<file path="src/rtl/ifetch_pkg.sv">
// rtl/ifetch_pkg.sv - shared types and constants for the instruction-fetch stage
package ifetch_pkg;

  typedef enum logic [1:0] {
    ST_REQ  = 2'd0,
    ST_WAIT = 2'd1,
    ST_HOLD = 2'd2,
    ST_DROP = 2'd3
  } fetch_state_t;

  localparam logic [31:0] NOP_INSTR        = 32'h0000_0000;
  localparam logic [31:0] PC_ALIGN_MASK    = 32'hFFFF_FFFC;
  localparam logic [31:0] DEFAULT_RESET_PC = 32'h0000_0000;

endpackage

</file>
<file path="src/rtl/pc_reg.sv">
// rtl/pc_reg.sv - 32-bit program counter register with sync reset and load enable
module pc_reg #(
  parameter logic [31:0] RESET_VAL = 32'h0000_0000
) (
  input  logic        clk,
  input  logic        reset,
  input  logic        i_load,
  input  logic [31:0] i_d,
  output logic [31:0] o_q
);

  logic [31:0] r_q;

  always_ff @(posedge clk) begin
    if (reset) begin
      r_q <= RESET_VAL;
    end else if (i_load) begin
      r_q <= i_d;
    end
  end

  assign o_q = r_q;

endmodule

</file>
<file path="src/rtl/ifetch_unit.sv">
// rtl/ifetch_unit.sv - instruction fetch stage: owns the PC, one outstanding
// memory request, holds the fetched instruction until IF/ID accepts it
module ifetch_unit #(
  parameter logic [31:0] RESET_PC  = ifetch_pkg::DEFAULT_RESET_PC,
  parameter logic [31:0] NOP_INSTR = ifetch_pkg::NOP_INSTR
) (
  input  logic        clk,
  input  logic        reset,
  input  logic        stall,
  input  logic        redirect,
  input  logic [31:0] redirectPc,
  output logic [31:0] iaddr,
  output logic        ireq,
  input  logic [31:0] ibus,
  input  logic        ivalid,
  output logic [31:0] instruction,
  output logic [31:0] pcPlus4ValOut,
  output logic        fetchValid
);

  import ifetch_pkg::*;

  fetch_state_t r_state;
  fetch_state_t w_next_state;
  logic [31:0]  r_instr;
  logic [31:0]  r_pc_plus4;
  logic         r_valid;
  logic [31:0]  w_pc;
  logic [31:0]  w_pc_plus4;
  logic [31:0]  w_pc_next;
  logic         w_pc_load;
  logic         w_capture;
  logic         w_clear;

  pc_reg #(
    .RESET_VAL (RESET_PC & PC_ALIGN_MASK)
  ) u_pc_reg (
    .clk    (clk),
    .reset  (reset),
    .i_load (w_pc_load),
    .i_d    (w_pc_next),
    .o_q    (w_pc)
  );

  assign w_pc_plus4 = w_pc + 32'd4;

  always_comb begin
    w_next_state = r_state;
    w_pc_load    = 1'b0;
    w_pc_next    = w_pc_plus4;
    w_capture    = 1'b0;
    w_clear      = 1'b0;
    if (redirect) begin
      // Redirect wins over any response; an in-flight request must still drain in DROP
      w_pc_load = 1'b1;
      w_pc_next = redirectPc & PC_ALIGN_MASK;
      case (r_state)
        ST_REQ:  w_next_state = ST_REQ;
        ST_WAIT: w_next_state = ivalid ? ST_REQ : ST_DROP;
        ST_HOLD: begin
          w_next_state = ST_REQ;
          w_clear      = 1'b1;
        end
        default: w_next_state = ivalid ? ST_REQ : ST_DROP;
      endcase
    end else begin
      case (r_state)
        ST_REQ:  w_next_state = ST_WAIT;
        ST_WAIT: begin
          if (ivalid) begin
            w_next_state = ST_HOLD;
            w_capture    = 1'b1;
            w_pc_load    = 1'b1;
          end
        end
        ST_HOLD: begin
          if (!stall) begin
            w_next_state = ST_WAIT;
            w_clear      = 1'b1;
          end
        end
        default: begin
          if (ivalid) begin
            w_next_state = ST_REQ;
          end
        end
      endcase
    end
  end

  always_ff @(posedge clk) begin
    if (reset) begin
      r_state    <= ST_REQ;
      r_instr    <= NOP_INSTR;
      r_pc_plus4 <= 32'h0000_0000;
      r_valid    <= 1'b0;
    end else begin
      r_state <= w_next_state;
      if (w_capture) begin
        r_instr    <= ibus;
        r_pc_plus4 <= w_pc_plus4;
        r_valid    <= 1'b1;
      end else if (w_clear) begin
        r_instr <= NOP_INSTR;
        r_valid <= 1'b0;
      end
    end
  end

  assign ireq          = !reset && !redirect &&
                         (r_state == ST_REQ || (r_state == ST_HOLD && !stall));
  assign iaddr         = w_pc;
  assign instruction   = r_instr;
  assign pcPlus4ValOut = r_pc_plus4;
  assign fetchValid    = r_valid;

endmodule

</file>
<file path="config.mk">
export PLATFORM = asap7
export DESIGN_NAME = ifetch_unit
export DESIGN_NICKNAME = d
export VERILOG_FILES = /design/src/rtl/ifetch_pkg.sv /design/src/rtl/pc_reg.sv /design/src/rtl/ifetch_unit.sv
export SDC_FILE = /design/constraint.sdc
export NUM_CORES = 1
export LEC_CHECK = 0
export BUFFER_PORTS_ARGS = -buffer_cell BUFx2_ASAP7_75t_R
export CAP_MARGIN = 40
export CORE_UTILIZATION = 48
export CORNER = BC
export DETAILED_ROUTE_END_ITERATION = 8
export GPL_TIMING_DRIVEN = 0
export MAX_ROUTING_LAYER = M5
export PLACE_DENSITY = 0.86
export SLEW_MARGIN = 0
export SYNTH_ARGS = -nofsm -noshare
export SYNTH_HDL_FRONTEND = slang
export SYNTH_SLANG_ARGS = --single-unit
</file>
<file path="constraint.sdc">
# times in ps, capacitances in fF
create_clock -name clk -period 220 [get_ports clk]
set_input_delay 22 -clock clk [delete_from_list [all_inputs] [get_ports clk]]
set_output_delay 22 -clock clk [all_outputs]
set_load 0.5 [all_outputs]
</file>
==> out/results.ini, run 1 <==
[clock_network]
cts_tree = built
worstSkewPairLatency_ps = 49
clock-root-buffer = BUFx4_ASAP7_75t_R
cts.sinks = 95
htree_levels = 3
ctsLongestPathBuffers = 2
clock_pin_slew_worst_setup_and_hold_paths_ps = 21
cts_buffers = 9

[sta]
slew-limit-headroom = 0.818
grt_setup_unrepaired = true
fin_crit_sh = 0.991
final_max_slew_viol_count = 0
final-hold-violation-count = 0
finalSetupViolCount = 0
hold_ws_ps = 2.13
tightestPinTransition_ps = 58.1
timing.final.crit_period_ps = 218
clock_skews_ps = 3.21
setup_slack_ps = 2.07
max_freq_mhz = 4590

[power_and_ir_drop]
leakagePower_nw = 58.6
seq_power_share = 0.531
power_frac_clock = 0.287
logic_gate_share_of_total_power = 0.182
post-layout-total-power_mw = 1.31
cellInternalPower_mw = 0.958
netSwitchingFraction = 0.268
p_switching_mw = 0.351
power_density_nw_per_um2 = 14100
ir_worst_vdd_uv = 4050

[final_layout]
area_of_the_multi_input_gates_um2 = 33.4
design_area_um2 = 92.9
n_fill_cell = 668
layout-drive-gt1-share = 0.469
synthesis_to_layout_area_growth_pct = 35.0
antenna_cells = 0
nNetsFinal = 918
regArea_um2 = 27.7

[worst_setup_path]
criticalPathCategory = flip-flop to flip-flop
worst-path-max-fanout = 7
endpoint_kind = flip-flop
crit_slowest_cell = DFFHQNx2_ASAP7_75t_R
critPathArrivalTime_ps = 266
timing.critical_path.from_type = flip-flop
critical-path-top-cell-by-count = OR5x1_ASAP7_75t_R
crit_chain = OR5x1, BUFx6f, OR5x1, OR4x1, AND2x2, AO32x1
timing.critical_path.slowest_cell_delay_ps = 45
cp_data_required_time_ps = 268

[global_routing]
maximum_number_of_pins_on_one_net_before_global_route_repair = 15
grt_pass1_wl_um = 2970
grt_pass1_vias = 6189
grt.total_usage = 0.156
globalRouteOverflowTotal = 0

[detailed_routing]
drtPass1Iterations = 4
route.vias.total = 6362
ant_nets = 0
detailed_route_iter0_violations = 184
postRouteWirelength_um = 1920
wire_per_inst_um = 2.04
average_vias_per_placed_instance = 6.76
drc = 0
m3_wirelength_um = 926
dr_wl_m4_um = 242
m2_length_um = 635

[logic_synthesis]
avgSynthCellArea_um2 = 0.121
synth-seq-area-share = 0.403
synth.ff_latch_count = 95
yosys_most_used_dff = DFFHQNx1_ASAP7_75t_R
synthArstFlopShare = 0
synth_top_area_share = 0.403
synth.top_cells.by_count = INVx1_ASAP7_75t_R, DFFHQNx1_ASAP7_75t_R, NAND2x1_ASAP7_75t_R, OR3x1_ASAP7_75t_R, BUFx2_ASAP7_75t_R
yosys.cell_count.top_type = INVx1_ASAP7_75t_R
synth_cell_type_count = 31
syn-cell-area_um2 = 68.8
netlist_instances = 567
post_synth_main_area_contributors = DFFHQNx1_ASAP7_75t_R, AOI21x1_ASAP7_75t_R, INVx1_ASAP7_75t_R
ys.warnings.count = 1
synthDominantAreaCellType = DFFHQNx1_ASAP7_75t_R

[die]
start_util = 0.485
total_i_o_pin_count = 167
dieHeight_um = 14.0
die_area_um2 = 195
dieWidth_um = 14.0
core_um2 = 142
core.rowCount = 44

[worst_hold_path]
holdCritPathClass = input port to flip-flop

[place]
gp_congestion = 0.659
placedInstanceArea_um2 = 83.1
port_buffers = 159
dp_worst_setup_slack_ps = -20.4
dpl.hpwl_um = 1360

[job]
max_cap_viol_count = 0

[outcome]
status = complete, no violations

-- cells in the final DEF, fill, tap and decap left out, types with 13 or more instances in the layout --
master,instances
NOR2x1_ASAP7_75t_R,13
AND2x2_ASAP7_75t_R,22
AO21x1_ASAP7_75t_R,21
NAND2x1_ASAP7_75t_R,48
OR3x1_ASAP7_75t_R,48
DFFHQNx1_ASAP7_75t_R,93
OA21x2_ASAP7_75t_R,26
INVx1_ASAP7_75t_R,100
BUFx2_ASAP7_75t_R,301
AOI21x1_ASAP7_75t_R,40
AO22x1_ASAP7_75t_R,19
OR4x1_ASAP7_75t_R,17
AO32x1_ASAP7_75t_R,16
-- flip-flops by register name, summed over array words and instances, names as in the netlist --
signal         count
instruction       32
r_state            2
pcPlus4ValOut     30
u_pc_reg.o_q      30
fetchValid         1
-- metal layers --
layer  part of all wire  track usage
M7                    0            -
M6                    0            -
M5                0.060       0.0525
M4                 0.13       0.0431
M3                 0.48        0.244
M2                 0.33        0.245
-- worst paths after layout --
path,cells after the start,start,slack [ps],to
max,6,u_pc_reg.o_q[3],2,pcPlus4ValOut[30]
min,3,redirectPc[3],2,u_pc_reg.o_q[3]
max reg2reg,6,u_pc_reg.o_q[3],2,pcPlus4ValOut[30]
min reg2reg,2,pcPlus4ValOut[21],44,pcPlus4ValOut[21]
-- timing repair --
| item | in CTS | in global routing |
|---|---|---|
| gates resized for setup | 3 | 1 |
| pin swaps | 1 | 3 |
| hold endpoints to repair | 64 | 2 |
| setup buffers | 6 | 4 |
| hold buffers | 98 | 2 |
| gates cloned | 0 | 0 |
| endpoints found under the setup margin | 15 | 9 |
-- power by group through the flow --
stage	combinational (mW)	sequential, mW	clock [mW]
finish	0.238	0.695	0.376
global route	0.247	0.695	0.396
CTS	0.233	0.694	0.379
detailed placement	0.190	0.721	0
global placement	0.188	0.721	0
floorplan	0.122	0.718	0
-- per-stage QoR --
step | cells | TNS (ps) | utilization
4_1_cts | 936 | -1.51 | 0.652
5_1_grt | 941 | -3.15 | 0.655
2_1_floorplan | 570 | -12.4 | -
3_3_place_gp | 817 | -162 | 0.586
6_report | 941 | 0 | 0.655
3_5_place_dp | 817 | -165 | 0.586
-- logic make-up after synthesis --
kind of cell,count (synthesis),synth area share
and+or+nand+nor,174,0.229
AOI/OAI and AO/OA,148,0.244
buffers and inverters,144,0.112
DFF,95,0.403
xor gates and xnor gates,5,0.0119
other,1,0.000636
-- worst max-delay path: cells and delay by family (launching register included) --
family / cells / cell delay (ps)
buffers and inverters: 1 / 16
and+or+nand+nor: 4 / 133
AOI/OAI and AO/OA: 1 / 22
DFF: 1 / 45
-- area by class of cell --
type | instances | area share
plain buffers | 43 | 0.0355
clock buffers | 13 | 0.0152
clock inverters | 2 | 0.00188
inverters | 100 | 0.0471
multi-input cells | 327 | 0.359
flip-flops and latches | 95 | 0.299
well taps | 88 | 0.0276
tie cells | 4 | 0.00188
repair buffers | 269 | 0.213
Note: power is estimated with default switching activity, not from simulation.
==> run 2, diff against run 1 <==
--- a/config.mk
+++ b/config.mk
@@ -5,14 +5,14 @@
 export SDC_FILE = /design/constraint.sdc
 export NUM_CORES = 1
 export LEC_CHECK = 0
-export BUFFER_PORTS_ARGS = -buffer_cell BUFx2_ASAP7_75t_R
 export CAP_MARGIN = 40
-export CORE_UTILIZATION = 48
+export CORE_UTILIZATION = 57
 export CORNER = BC
 export DETAILED_ROUTE_END_ITERATION = 8
+export DONT_BUFFER_PORTS = 1
 export GPL_TIMING_DRIVEN = 0
 export MAX_ROUTING_LAYER = M5
-export PLACE_DENSITY = 0.86
+export PLACE_DENSITY = 0.85
 export SLEW_MARGIN = 0
 export SYNTH_ARGS = -nofsm -noshare
 export SYNTH_HDL_FRONTEND = slang
==> out/results.ini, run 2 (synthesis gave the netlist of run 1 again) <==
[place]
gp_congestion = 0.699
dpl.hpwl_um = 1260
port_buffers = 0

[die]
die_area_um2 = 169
core.rowCount = 40
dieHeight_um = 13.0
core_um2 = 118
dieWidth_um = 13.0
total_i_o_pin_count = 167
start_util = 0.584

[detailed_routing]
m3_wirelength_um = 918
wire_per_inst_um = 2.31
average_vias_per_placed_instance = 7.34
ant_nets = 0
route.vias.total = 6199
detailed_route_iter0_violations = 123
drc = 0
postRouteWirelength_um = 1950
dr_wl_m4_um = 293
m2_length_um = 605
drtPass1Iterations = 4

[final_layout]
layout-drive-gt1-share = 0.407
layout_commonest_cell = BUFx2_ASAP7_75t_R
largest_register_ffs = 32
finalCoreUtilization = 0.732
most-common-layout-cells = BUFx2_ASAP7_75t_R, INVx1_ASAP7_75t_R, DFFHQNx1_ASAP7_75t_R
nNetsFinal = 828
synthesis_to_layout_area_growth_pct = 25.3
antenna_cells = 0

[outcome]
status = complete, no violations

[global_routing]
maximum_number_of_pins_on_one_net_before_global_route_repair = 15
grt_pass1_wl_um = 2820
grt.total_usage = 0.173
globalRouteOverflowTotal = 0
grt_pass1_vias = 5653

[power_and_ir_drop]
ir_worst_vdd_uv = 8740
power_density_nw_per_um2 = 15200
post-layout-total-power_mw = 1.31
leakagePower_nw = 55.2

[clock_network]
clock-root-buffer = BUFx4_ASAP7_75t_R
ctsLongestPathBuffers = 2
htree_levels = 3
cts_tree = built
cts_buffers = 9
clock_pin_slew_worst_setup_and_hold_paths_ps = 21
worstSkewPairLatency_ps = 49
cts.sinks = 95

[sta]
timing.final.crit_period_ps = 219
grt_setup_unrepaired = true
fin_crit_sh = 0.994
tightestPinTransition_ps = 61.3
final-hold-violation-count = 0
clock_skews_ps = 2.75
final_max_slew_viol_count = 0
max_freq_mhz = 4570
finalSetupViolCount = 0
slew-limit-headroom = 0.808

[worst_setup_path]
timing.critical_path.from_type = flip-flop
criticalPathCategory = flip-flop to flip-flop
critPathArrivalTime_ps = 256
cp_data_required_time_ps = 257
worst-path-max-fanout = 10
endpoint_kind = flip-flop

[worst_hold_path]
holdCritPathClass = input port to flip-flop

[job]
max_cap_viol_count = 0

==> run 2: changes by cell type in the layout (fill, tap and decap cells not counted) <==
cell,delta
BUFx2_ASAP7_75t_R,-92
BUFx3_ASAP7_75t_R,+3
BUFx4f_ASAP7_75t_R,+2
BUFx6f_ASAP7_75t_R,-1
INVx3_ASAP7_75t_R,-1
==> run 2: per-stage QoR <==
step | setup slack (ps) | std cells | hold slack, ps | TNS (ps) | instance area (um2)
after detailed placement | -19.5 | 650 | 25.3 | -165 | 71.3
after global placement | -18.3 | 650 | 25.2 | -148 | 71.3
after CTS | -0.655 | 811 | -3.94 | -0.655 | 83.8
after global routing | -2.05 | 844 | 0.165 | -8.87 | 86.2
after floorplan | -7.22 | 570 | 23.0 | -12.4 | 68.9
final | 1.42 | 844 | 3.33 | 0 | 86.2
==> run 2: critical path, stage by stage (launching register included) <==
cell                  delay [ps]
DFFHQNx1_ASAP7_75t_R          36
BUFx2_ASAP7_75t_R             22
INVx1_ASAP7_75t_R              9
AND4x1_ASAP7_75t_R            33
BUFx2_ASAP7_75t_R             32
BUFx2_ASAP7_75t_R             36
NAND2x1_ASAP7_75t_R           10
BUFx2_ASAP7_75t_R             16
AOI21x1_ASAP7_75t_R            8
==> run 2: repair_timing <==
item / CTS / global route
hold buffers: 136 / 31
endpoints found under the setup margin: 15 / 10
gates cloned: 0 / 0
endpoints found under the hold margin: 68 / 31
gates resized for setup: 5 / 0
pin swaps: 3 / 3
setup buffers: 9 / 3
==> run 2: power breakdown <==
| group | switching, mW | internal (mW) |
|---|---|---|
| logic | 0.106 | 0.107 |
| registers | 0.0200 | 0.675 |
| clock network | 0.223 | 0.176 |
==> run 2: path summary, 6_finish.rpt <==
kind,start,endpoint,slack [ps],cells past startpoint
max,r_state[0],instruction[15],1,8
min,redirectPc[2],u_pc_reg.o_q[2],3,3
max reg2reg,r_state[0],instruction[15],1,8
min reg2reg,pcPlus4ValOut[17],pcPlus4ValOut[17],44,2
==> run 2: final cells by class <==
cell class | count | area [um2]
timing repair buffer | 179 | 13.2
tap | 80 | 2.33
inverter | 100 | 4.37
multi-input combinational | 327 | 33.4
tie | 4 | 0.175
sequential | 95 | 27.7
fill | 507 | 31.6
clock buffer | 15 | 1.65
buffer | 43 | 3.24
clock inverter | 1 | 0.102
==> run 2: metal layers <==
metal	share of wire	global-route usage
M2	0.31	0.270
M3	0.47	0.265
M4	0.15	0.0605
M5	0.067	0.0556
M6	0	-
M7	0	-
